===== config.mk =====
export PLATFORM = ihp-sg13g2
export DESIGN_NAME = sfx_sequencer
export DESIGN_NICKNAME = d
export VERILOG_FILES = /design/src/rtl/sfx_sequencer.sv
export SDC_FILE = /design/constraint.sdc
export NUM_CORES = 1
export LEC_CHECK = 0
export BUFFER_PORTS_ARGS = -buffer_cell sg13g2_buf_2
export CAP_MARGIN = 20
export CORE_ASPECT_RATIO = 2
export CORE_MARGIN = 30
export CORE_UTILIZATION = 31
export CTS_BUF_LIST = sg13g2_buf_16
export DETAILED_ROUTE_END_ITERATION = 7
export SYNTH_ARGS = -nofsm -noshare
export SYNTH_HDL_FRONTEND = slang
export SYNTH_SLANG_ARGS = --single-unit

===== constraint.sdc =====
create_clock -name clk -period 3 [get_ports clk]
set_clock_uncertainty 0.2 [all_clocks]
set_input_delay 0.3 -clock clk [delete_from_list [all_inputs] [get_ports clk]]
set_output_delay 0.3 -clock clk [all_outputs]
set_load 0.05 [all_outputs]

===== src/rtl/sfx_sequencer.sv =====
// sfx_sequencer: square-wave beep/win/lose jingle generator paced by codec sample requests.
// Optional mute input is compiled in when SFX_MUTE_EN is defined.
module sfx_sequencer #(
  parameter int SAMPLE_RATE  = 48000,
  parameter int BEEP_SAMPLES = 4800,
  parameter int NOTE_SAMPLES = 7200,
  parameter int AMPLITUDE    = 8192
) (
  input  logic              clk,
  input  logic              reset,
  input  logic              play_sound,
  input  logic [1:0]        game_state,
  input  logic              sample_req,
`ifdef SFX_MUTE_EN
  input  logic              mute,
`endif
  output logic signed [15:0] sample,
  output logic              sample_valid,
  output logic              busy
);
  typedef enum logic [2:0] {IDLE, BEEP, WIN_N0, WIN_N1, WIN_N2, LOSE_N0, LOSE_N1} state_t;
  localparam logic [7:0] HP_BEEP = 8'(SAMPLE_RATE / (2 * 880));
  localparam logic [7:0] HP_C5 = 8'(SAMPLE_RATE / (2 * 523));
  localparam logic [7:0] HP_E5 = 8'(SAMPLE_RATE / (2 * 659));
  localparam logic [7:0] HP_G5 = 8'(SAMPLE_RATE / (2 * 784));
  localparam logic [7:0] HP_G4 = 8'(SAMPLE_RATE / (2 * 392));
  localparam logic [7:0] HP_C4 = 8'(SAMPLE_RATE / (2 * 262));
  localparam logic [15:0] BEEP_LAST = 16'(BEEP_SAMPLES - 1);
  localparam logic [15:0] NOTE_LAST = 16'(NOTE_SAMPLES - 1);
  localparam logic signed [15:0] AMP = 16'(AMPLITUDE);
  state_t state_q, state_d, eff_state, next_note;
  logic [15:0] dur_q, dur_d, eff_dur, len_last;
  logic [7:0] ph_q, ph_d, eff_ph, hp;
  logic pol_q, pol_d, eff_pol;
  logic [1:0] prev_state_q;
  logic prev_play_q;
  logic signed [15:0] sample_q, sample_d;
  logic valid_q, valid_d, busy_q, busy_d;
  logic beep_ev, win_ev, lose_ev, restart, active, ph_wrap, dur_end, muted;
`ifdef SFX_MUTE_EN
  assign muted = mute;
`else
  assign muted = 1'b0;
`endif
  always_ff @(posedge clk or posedge reset)
    if (reset) begin
      state_q      <= IDLE;
      dur_q        <= '0;
      ph_q         <= '0;
      pol_q        <= 1'b0;
      prev_state_q <= 2'b00;
      prev_play_q  <= 1'b0;
      sample_q     <= '0;
      valid_q      <= 1'b0;
      busy_q       <= 1'b0;
    end else begin
      state_q      <= state_d;
      dur_q        <= dur_d;
      ph_q         <= ph_d;
      pol_q        <= pol_d;
      prev_state_q <= game_state;
      prev_play_q  <= play_sound;
      sample_q     <= sample_d;
      valid_q      <= valid_d;
      busy_q       <= busy_d;
    end
  // Events restart the note first, so a coincident request plays index 0 of the new note.
  always_comb begin
    beep_ev   = play_sound & ~prev_play_q;
    win_ev    = (game_state == 2'b10) & (prev_state_q != 2'b10);
    lose_ev   = (game_state == 2'b11) & (prev_state_q != 2'b11);
    restart   = win_ev | lose_ev | (beep_ev & (state_q == IDLE || state_q == BEEP));
    eff_state = win_ev ? WIN_N0 : lose_ev ? LOSE_N0 : restart ? BEEP : state_q;
    eff_dur   = restart ? '0 : dur_q;
    eff_ph    = restart ? '0 : ph_q;
    eff_pol   = restart ? 1'b0 : pol_q;
    hp        = eff_state == BEEP ? HP_BEEP : eff_state == WIN_N0 ? HP_C5 :
                eff_state == WIN_N1 ? HP_E5 : eff_state == WIN_N2 ? HP_G5 :
                eff_state == LOSE_N0 ? HP_G4 : HP_C4;
    len_last  = eff_state == BEEP ? BEEP_LAST : NOTE_LAST;
    next_note = eff_state == WIN_N0 ? WIN_N1 : eff_state == WIN_N1 ? WIN_N2 :
                eff_state == LOSE_N0 ? LOSE_N1 : IDLE;
    active    = sample_req & (eff_state != IDLE);
    ph_wrap   = eff_ph == hp - 8'd1;
    dur_end   = eff_dur == len_last;
    state_d   = active && dur_end ? next_note : eff_state;
    dur_d     = active ? (dur_end ? '0 : eff_dur + 16'd1) : eff_dur;
    ph_d      = active ? (dur_end || ph_wrap ? '0 : eff_ph + 8'd1) : eff_ph;
    pol_d     = active ? (dur_end ? 1'b0 : eff_pol ^ ph_wrap) : eff_pol;
  end
  always_comb begin
    sample_d = sample_req ? (active && !muted ? (eff_pol ? -AMP : AMP) : '0) : sample_q;
    valid_d  = sample_req;
    busy_d   = state_d != IDLE;
  end
  assign sample       = sample_q;
  assign sample_valid = valid_q;
  assign busy         = busy_q;
endmodule


==> impl_metrics.py, run 1 <==
metrics = {
    "run_status": {
        "status": "completed",
    },
    "place": {
        "dp.cells": 274,
        "globalplace.congestion": 0.488,
        "dp_worst_setup_slack_ns": 0.894,
        "detailedPlacementHpwl_mm": 5.91,
        "place.port_buffers": 10,
    },
    "worst_hold_path": {
        "hold_start": "play_sound",
        "hold-path-cell-count": 1,
        "min_path_type": "in -> reg",
        "worst_min_delay_path_endpoint": "prev_play_q$_DFF_PP0_",
    },
    "clocking": {
        "cts.path.max_buffers": 2,
        "ctsResizeCount": 0,
        "postCtsSetupRepairBufs": 0,
        "postCtsHoldBufs": 0,
        "cts_bufs_inserted": 9,
        "cts_tree": "done",
        "depth_of_the_cts_h_tree": 3,
        "root_buffer": "sg13g2_buf_16",
        "worstSkewPairLatency_ns": 0.16,
        "cts.sinks": 35,
        "clk_transition_reported_paths_ns": 0.02,
    },
    "power": {
        "swShare_pct": 19.8,
        "leakage_uw": 0.513,
        "power.clock.fraction_pct": 41.9,
        "vdd_ir_drop_max_mv": 0.752,
        "power.sequential.fraction_pct": 47.3,
        "combinational_cell_fraction_of_total_power_pct": 10.8,
        "total_power_uw": 1450,
        "power.net_switching_uw": 287,
        "p_int_uw": 1160,
        "power_density_relative_to_cell_area_nw_per_um2": 327,
    },
    "routing": {
        "routed_wirelength_mm": 7.38,
        "average_vias_per_placed_instance": 6.24,
        "detail_route.drc_violations": 0,
        "vias": 1796,
        "wire_per_inst_um": 25.6,
        "route.layer.metal2.wl_mm": 4.67,
        "dr_wl_metal4_um": 321,
        "detailedRoute.firstPassIterationCount": 4,
        "first_iter_violations": 93,
        "postRouteAntennaNets": 0,
        "metal3_wirelength_mm": 2.39,
    },
    "sta": {
        "drv_fanout": 0,
        "timing.fmax_ghz": 0.481,
        "fin_tns_setup_ns": 0,
        "hold_ws_ns": 0.0330,
        "layout_setup_ws_ns": 0.921,
        "period_utilization_pct": 69.3,
        "timing.final.crit_period_ns": 2.08,
        "number_of_hold_violations_in_the_final_report": 0,
        "rsz0062_at_grt": "no",
        "tightestPinTransition_ns": 0.400,
        "timing.slew.headroom_pct": 84.1,
        "number_of_slew_limit_violations_in_the_final_report": 0,
        "setup_violations": 0,
    },
    "grt": {
        "grt_remaining_overflow": 0,
        "antenna_violations_before_repair": 0,
        "via_count_of_the_first_global_routing_pass": 1748,
        "groute.usage.overall_pct": 3.50,
        "wire_length_of_the_first_global_routing_pass_mm": 11.5,
        "pin_count_of_the_biggest_net_entering_global_routing": 9,
    },
    "synth": {
        "synth_simple_gate_area_share_pct": 27.2,
        "syn-mean-instance-area_um2": 14.9,
        "synth_top_cell_area_share_pct": 43.8,
        "synth.yosys.seq_area_share_pct": 43.8,
        "postSynthRegisterBits": 35,
        "yosys_warnings": 1,
        "ys.flop_type": "sg13g2_dfrbpq_1",
        "synthDominantAreaCellType": "sg13g2_dfrbpq_1",
        "synth_mux_area_share_pct": 1.85,
        "syn-instance-count": 262,
        "synth.cell_area_um2": 3910,
        "synth-compound-area-share_pct": 12.1,
        "synth.top_cells.by_area": "sg13g2_dfrbpq_1, sg13g2_nor2_1, sg13g2_o21ai_1",
        "synthMostInstantiatedCell": "sg13g2_dfrbpq_1",
        "synth_xor_xnor_area_share_pct": 7.42,
        "synth_comb_area_leader": "simple AND/OR/NAND/NOR gates",
        "synth.top_cells.by_count": "sg13g2_dfrbpq_1, sg13g2_nor2_1, sg13g2_nand2_1",
        "synth.lib_cells_used.distinct": 34,
    },
    "finish": {
        "insertedDiodeCount": 0,
        "design.final.nets": 291,
        "multi_input_gate_area_in_the_final_layout_um2": 1900,
        "fillerInstances": 794,
        "layout-drive-gt1-share_pct": 8.33,
        "layout.area.seq_um2": 1710,
        "layout-area-overhead-vs-synth_pct": 12.9,
        "finalNonFillerCells": 288,
    },
    "critical_path": {
        "critPathLaunchType": "flop",
        "arrival_ns": 1.93,
        "critical_path_required_ns": 2.85,
        "length_in_cells_of_the_worst_reg_to_reg_path": 7,
        "critPathCaptureType": "flop",
        "rr_startpoint": "state_q[2]$_DFF_PP0_",
        "worst-setup-path-type": "reg -> reg",
        "crit_fanout": 7,
        "worst_r2r_endpoint": "state_q[2]$_DFF_PP0_",
        "source_of_the_critical_timing_path": "state_q[2]$_DFF_PP0_",
        "r2r_slack_ns": 0.92,
    },
    "die": {
        "die-height_um": 219,
        "start_util_pct": 31.9,
        "die_area_um2": 30500,
        "placement_rows": 41,
        "core_region_area_um2": 12300,
        "floorplan.die.width_um": 139,
        "taps": 0,
        "top_level_ports": 24,
    },
    "flow_run": {
        "max_cap_viol_count": 0,
    },
}
-- logic make-up (layout without fill, tap and decap cells) --
group,Yosys count,in the layout
compound gates,48,48
xor+xnor,20,20
buf+inv,39,53
flops,35,35
mux,4,4
other cells,1,13
simple gates,115,115
-- cells in the final DEF (no fill, tap or decap), types with 12 or more instances in the layout --
| master | synthesis | routed |
|---|---|---|
| sg13g2_nor2b_1 | 12 | 12 |
| sg13g2_dfrbpq_1 | 35 | 35 |
| sg13g2_a21oi_1 | 17 | 17 |
| sg13g2_nand2_1 | 21 | 21 |
| sg13g2_inv_1 | 15 | 20 |
| sg13g2_o21ai_1 | 19 | 19 |
| sg13g2_nor2_1 | 27 | 27 |
| sg13g2_tielo | 1 | 13 |
| sg13g2_buf_1 | 19 | 14 |
-- sequential cells by signal, indices dropped and copies added (netlist names) --
| name | count |
|---|---|
| dur_q | 16 |
| ph_q | 8 |
| state_q | 3 |
| prev_state_q | 2 |
| sample | 2 |
| busy | 1 |
| pol_q | 1 |
| prev_play_q | 1 |
| sample_valid | 1 |
-- power by group through the flow --
stage / clock network (uW) / registers [uW] / logic, uW
final: 606 / 684 / 156
after global routing: 630 / 687 / 171
after CTS: 612 / 684 / 155
after detailed placement: 0 / 689 / 154
after global placement: 0 / 687 / 153
after floorplan: 0 / 684 / 129
-- layer usage --
| metal | vias to the layer above | global-route usage [%] | part of all wire (%) |
|---|---|---|---|
| Metal1 | 944 | - | - |
| Metal2 | 803 | 10.9 | 63 |
| Metal3 | 49 | 3.92 | 32 |
| Metal4 | 0 | 0 | 4.3 |
| Metal5 | - | 0 | 0 |
-- layout make-up --
cell class,count,share of cell area [%]
inverters,15,1.85
clock inverters,5,0.616
clock buffers,9,9.24
flip-flops and latches,35,38.8
tie cells,13,2.13
repair buffers,24,4.35
multi-input cells,187,43.0
-- metrics by stage --
stage	util (%)	area, um2
final	36.0	4420
after global routing	36.0	4420
after CTS	36.0	4420
after detailed placement	32.5	3980
after global placement	32.5	3980
after floorplan	-	4000
-- critical path, stage by stage (launching register included) --
cell	delay, ns
sg13g2_dfrbpq_1	0.22
sg13g2_nor2_1	0.28
sg13g2_a221oi_1	0.31
sg13g2_buf_1	0.18
sg13g2_a21oi_1	0.28
sg13g2_nand3_1	0.26
sg13g2_o21ai_1	0.14
sg13g2_or2_1	0.09
-- how the worst max path moves through the flow --
stage | cells after the start | end | slack (ns)
final | 7 | state_q[2]$_DFF_PP0_ | 0.92
after global routing | 7 | state_q[2]$_DFF_PP0_ | 0.71
after CTS | 7 | state_q[2]$_DFF_PP0_ | 0.88
after detailed placement | 7 | state_q[2]$_DFF_PP0_ | 0.89
after global placement | 8 | state_q[2]$_DFF_PP0_ | 0.92
after floorplan | 8 | dur_q[15]$_DFF_PP0_ | 1.33
(Power assumes the default switching activity.)
==> run 2: changes to the inputs <==
- clock period: 3 -> 1.9 ns (I/O delays scaled with it)
==> run 2 against run 1 <==
Register-to-register slack lost 0.82 ns. Final cell count grew 6.3%. Global-route usage grew 0.17 points. Non-clock buffer count grew 18. Clock power grew 57%. Critical path type unchanged.
==> impl_metrics.py, run 2 (same netlist as run 1, synthesis figures left out) <==
metrics = {
    "run_status": {
        "status": "completed",
    },
    "routing": {
        "route.layer.metal2.wl_mm": 4.15,
        "detailedRoute.firstPassIterationCount": 4,
        "detail_route.drc_violations": 0,
        "postRouteAntennaNets": 0,
        "vias": 1918,
        "metal3_wirelength_mm": 2.45,
        "routed_wirelength_mm": 7.53,
        "average_vias_per_placed_instance": 6.27,
        "dr_wl_metal4_um": 920,
        "wire_per_inst_um": 24.6,
        "first_iter_violations": 114,
    },
    "clocking": {
        "cts.path.max_buffers": 2,
        "cts_tree": "done",
        "root_buffer": "sg13g2_buf_16",
        "cts.sinks": 35,
        "worstSkewPairLatency_ns": 0.16,
        "clk_transition_reported_paths_ns": 0.02,
        "cts_bufs_inserted": 9,
        "depth_of_the_cts_h_tree": 3,
    },
    "power": {
        "p_int_uw": 1840,
        "power_density_relative_to_cell_area_nw_per_um2": 499,
        "vdd_ir_drop_max_mv": 3.00,
        "combinational_cell_fraction_of_total_power_pct": 11.1,
        "leakage_uw": 0.501,
        "swShare_pct": 19.8,
        "power.net_switching_uw": 454,
        "power.sequential.fraction_pct": 47.4,
        "power.clock.fraction_pct": 41.5,
    },
    "place": {
        "dp_worst_setup_slack_ns": 0.0848,
        "dp.cells": 285,
        "detailedPlacementHpwl_mm": 6.04,
        "globalplace.congestion": 0.483,
        "place.port_buffers": 10,
        "place_area_um2": 4070,
    },
    "critical_path": {
        "crit_fanout": 8,
        "critPathLaunchType": "flop",
        "arrival_ns": 1.64,
        "worst-setup-path-type": "reg -> reg",
        "critical_path_required_ns": 1.74,
        "critPathSlowestCell": "sg13g2_dfrbpq_1",
        "critical_path.cell_chain": "nor2_1, a221oi_1, buf_1, and2_1, a22oi_1, or4_1, o21ai_1, buf_1, nor2_1",
        "critical_path.max_stage_delay_ns": 0.27,
        "critPathCaptureType": "flop",
    },
    "sta": {
        "setup_violations": 0,
        "tightestPinTransition_ns": 0.242,
        "layout_setup_ws_ns": 0.104,
        "timing.slew.headroom_pct": 90.3,
        "timing.final.crit_period_ns": 1.80,
        "number_of_hold_violations_in_the_final_report": 0,
        "fin_tns_setup_ns": 0,
        "number_of_slew_limit_violations_in_the_final_report": 0,
        "period_utilization_pct": 94.6,
        "rsz0062_at_grt": "no",
        "drv_fanout": 0,
        "timing.fmax_ghz": 0.557,
        "hold_ws_ns": 0.0990,
    },
    "finish": {
        "design.final.nets": 309,
        "insertedDiodeCount": 0,
        "layout-drive-gt1-share_pct": 8.82,
        "mostFrequentLayoutCell": "sg13g2_dfrbpq_1",
        "finalNonFillerCells": 306,
        "largest_register_ff_count": 16,
        "layout-area-overhead-vs-synth_pct": 17.4,
        "reg.largest.list": "dur_q (16), ph_q (8), state_q (3)",
        "final_cell_area_um2": 4590,
        "regMostFlops": "dur_q",
        "most-common-layout-cells": "sg13g2_dfrbpq_1, sg13g2_nor2_1, sg13g2_buf_1",
    },
    "die": {
        "die-height_um": 219,
        "placement_rows": 41,
        "start_util_pct": 31.9,
        "die_area_um2": 30500,
        "core_region_area_um2": 12300,
        "floorplan.die.width_um": 139,
        "top_level_ports": 24,
        "taps": 0,
    },
    "worst_hold_path": {
        "min_path_type": "reg -> reg",
    },
    "grt": {
        "antenna_violations_before_repair": 0,
        "pin_count_of_the_biggest_net_entering_global_routing": 9,
        "grt_remaining_overflow": 0,
        "wire_length_of_the_first_global_routing_pass_mm": 11.9,
        "groute.usage.overall_pct": 3.67,
        "via_count_of_the_first_global_routing_pass": 1787,
    },
    "flow_run": {
        "max_cap_viol_count": 0,
    },
}
==> run 2: cell types whose count changed in the layout (fill, tap and decap cells not counted) <==
cell and delta:
sg13g2_dlygate4sd3_1 +4, sg13g2_buf_1 +12, sg13g2_nor2b_2 +1, sg13g2_nor2b_1 -1, sg13g2_buf_2 +2
==> run 2: routing by layer <==
| layer | up-vias | GRT usage, % | share of wire (%) |
|---|---|---|---|
| Metal4 | 0 | 0.491 | 12 |
| Metal5 | - | 0 | 0 |
| Metal3 | 90 | 4.13 | 33 |
| Metal1 | 987 | - | - |
| Metal2 | 841 | 10.9 | 55 |
==> run 2: worst paths after layout <==
check / startpoint / to / slack [ns] / cells after the start
min in group asynchronous: reset / dur_q[0]$_DFF_PP0_ / 0.22 / 2
max: state_q[1]$_DFF_PP0_ / ph_q[5]$_DFF_PP0_ / 0.10 / 9
min reg2reg: sample[13]$_DFFE_PP0P_ / sample[13]$_DFFE_PP0P_ / 0.1 / 2
max in group asynchronous: reset / prev_play_q$_DFF_PP0_ / 0.91 / 4
max reg2reg: state_q[1]$_DFF_PP0_ / ph_q[5]$_DFF_PP0_ / 0.10 / 9
min: sample[13]$_DFFE_PP0P_ / sample[13]$_DFFE_PP0P_ / 0.1 / 2
==> run 2: final cells by class <==
class / instances / area (um2)
clock buffers: 9 / 408
flip-flops and latches: 35 / 1710
tie cells: 13 / 94.3
clock inverters: 5 / 27.2
fillers: 799 / 7680
inverters: 15 / 81.6
multi-input cells: 187 / 1910
repair buffers: 42 / 363
==> run 2: timing repair <==
action | in CTS | in global routing
setup endpoints to repair | 0 | 7
hold endpoints to repair | 4 | 0
hold buffers | 4 | 0
gates resized for setup | 0 | 1
setup buffers | 0 | 3
==> run 2: power by group through the flow <==
stage / clock [uW] / sequential, uW / combinational, uW
after floorplan: 0 / 1080 / 203
after global placement: 0 / 1090 / 244
after detailed placement: 0 / 1090 / 246
after CTS: 967 / 1090 / 252
after global routing: 997 / 1090 / 284
final: 952 / 1090 / 255
==> run 2: through the flow <==
step | utilization, % | total power [uW]
after floorplan | - | 1280
after global placement | 33.1 | 1340
after detailed placement | 33.1 | 1340
after CTS | 37.2 | 2310
after global routing | 37.4 | 2370
final | 37.4 | 2290
==> run 2: worst max-delay path: cells and delay by family (launching register included) <==
family,cells,cell delay [ns]
simple gates,4,0.51
buf+inv,2,0.34
flops,1,0.27
compound gates,3,0.36
==> run 3: changes to the inputs <==
- MAX_ROUTING_LAYER: default -> Metal4
==> run 3 against run 2 <==
Non-clock buffer count did not move. Sequential power is essentially flat. Critical endpoint unchanged. Largest power group unchanged. Sequential cell count stayed put.
==> impl_metrics.py, run 3 (same netlist as run 1, synthesis figures left out) <==
metrics = {
    "critical_path": {
        "length_in_cells_of_the_worst_reg_to_reg_path": 8,
        "worst-setup-path-type": "reg -> reg",
        "r2r_slack_ns": 0.10,
        "arrival_ns": 1.64,
        "critical_path_required_ns": 1.74,
        "critPathLaunchType": "flop",
        "crit_fanout": 7,
        "source_of_the_critical_timing_path": "state_q[2]$_DFF_PP0_",
        "worst_r2r_endpoint": "ph_q[5]$_DFF_PP0_",
        "rr_startpoint": "state_q[2]$_DFF_PP0_",
        "critPathCaptureType": "flop",
    },
    "worst_hold_path": {
        "hold-path-cell-count": 2,
        "worst_min_delay_path_endpoint": "sample[13]$_DFFE_PP0P_",
        "hold_start": "sample[13]$_DFFE_PP0P_",
        "min_path_type": "reg -> reg",
    },
    "place": {
        "detailedPlacementHpwl_mm": 6.04,
        "place_area_um2": 4070,
        "globalplace.congestion": 0.596,
        "place.port_buffers": 10,
    },
    "sta": {
        "timing.fmax_ghz": 0.557,
        "rsz0062_at_grt": "no",
        "number_of_slew_limit_violations_in_the_final_report": 0,
        "drv_fanout": 0,
        "fin_tns_setup_ns": 0,
        "period_utilization_pct": 94.6,
        "timing.slew.headroom_pct": 90.2,
        "setup_violations": 0,
        "hold_ws_ns": 0.0991,
        "timing.final.crit_period_ns": 1.80,
        "number_of_hold_violations_in_the_final_report": 0,
        "tightestPinTransition_ns": 0.247,
    },
    "die": {
        "start_util_pct": 31.9,
        "taps": 0,
        "top_level_ports": 24,
        "die_area_um2": 30500,
        "placement_rows": 41,
        "die-height_um": 219,
        "core_region_area_um2": 12300,
        "floorplan.die.width_um": 139,
    },
    "clocking": {
        "worstSkewPairLatency_ns": 0.16,
        "cts_tree": "done",
        "root_buffer": "sg13g2_buf_16",
        "cts.sinks": 35,
        "cts.path.max_buffers": 2,
        "cts_bufs_inserted": 9,
        "depth_of_the_cts_h_tree": 3,
        "clk_transition_reported_paths_ns": 0.02,
    },
    "power": {
        "vdd_ir_drop_max_mv": 3.00,
        "leakage_uw": 0.501,
        "total_power_uw": 2290,
        "power_density_relative_to_cell_area_nw_per_um2": 499,
    },
    "routing": {
        "detailedRoute.firstPassIterationCount": 4,
        "routed_wirelength_mm": 7.57,
        "detail_route.drc_violations": 0,
        "postRouteAntennaNets": 0,
        "average_vias_per_placed_instance": 6.25,
        "vias": 1911,
        "wire_per_inst_um": 24.7,
        "first_iter_violations": 98,
    },
    "finish": {
        "mostFrequentLayoutCell": "sg13g2_dfrbpq_1",
        "final_core_util_pct": 37.4,
        "layout-area-overhead-vs-synth_pct": 17.4,
        "multi_input_gate_area_in_the_final_layout_um2": 1910,
        "layout-drive-gt1-share_pct": 9.15,
        "reg.largest.list": "dur_q (16), ph_q (8), state_q (3)",
        "regMostFlops": "dur_q",
        "design.final.nets": 309,
        "insertedDiodeCount": 0,
        "fillerInstances": 801,
        "final_cell_area_um2": 4600,
        "most-common-layout-cells": "sg13g2_dfrbpq_1, sg13g2_nor2_1, sg13g2_buf_1",
        "layout.area.seq_um2": 1710,
        "largest_register_ff_count": 16,
    },
    "grt": {
        "via_count_of_the_first_global_routing_pass": 1808,
        "antenna_violations_before_repair": 0,
        "grt_remaining_overflow": 0,
        "groute.usage.overall_pct": 5.07,
        "pin_count_of_the_biggest_net_entering_global_routing": 9,
        "wire_length_of_the_first_global_routing_pass_mm": 12.0,
    },
    "run_status": {
        "status": "completed",
    },
    "flow_run": {
        "max_cap_viol_count": 0,
    },
}
-- run 3: metal layers --
metal,GRT usage (%),vias up,wire length [um]
Metal5,-,-,0
Metal4,0.491,0,937
Metal3,4.12,92,2470
Metal2,10.9,835,4170
Metal1,-,984,-
-- run 3: what timing repair did --
| action | CTS | global route |
|---|---|---|
| setup buffers | 0 | 3 |
| endpoints found under the setup margin | 0 | 8 |
| endpoints found under the hold margin | 4 | 0 |
| resized for setup | 0 | 2 |
| hold buffers | 4 | 0 |
-- run 3: area by class of cell --
type | count | area share, %
Multi-Input combinational cell | 187 | 41.5
Sequential cell | 35 | 37.3
Clock buffer | 9 | 8.88
Timing Repair Buffer | 42 | 7.94
Tie cell | 13 | 2.05
Inverter | 15 | 1.78
Clock inverter | 5 | 0.592
-- run 3: per-stage QoR --
stage / cells / worst slack, ns
final: 306 / 0.103
after global routing: 306 / 0.000940
after CTS: 303 / 0.0825
after detailed placement: 285 / 0.0848
after global placement: 285 / 0.114
after floorplan: 274 / 0.253
-- run 3: worst max-delay path by stage --
stage / to / slack [ns] / depth (start not counted)
final: ph_q[5]$_DFF_PP0_ / 0.10 / 8
after global routing: ph_q[5]$_DFF_PP0_ / 0.0009 / 8
after CTS: ph_q[7]$_DFF_PP0_ / 0.08 / 9
after detailed placement: ph_q[7]$_DFF_PP0_ / 0.08 / 10
after global placement: ph_q[6]$_DFF_PP0_ / 0.11 / 9
after floorplan: dur_q[15]$_DFF_PP0_ / 0.25 / 7
-- run 3: critical path: stages (launching register included) --
cell and delay, ns:
sg13g2_dfrbpq_1 0.25, sg13g2_nand2b_1 0.17, sg13g2_a22oi_1 0.09, sg13g2_o21ai_1 0.23, sg13g2_mux2_1 0.22, sg13g2_or4_1 0.19
sg13g2_o21ai_1 0.13, sg13g2_buf_1 0.15, sg13g2_nor2_1 0.05
-- run 3: power breakdown --
part	total (uW)	switching, uW	internal (uW)
sequential	1090	38.4	1050
clock	951	256	694
combinational	256	159	97.5
total	2290	453	1840
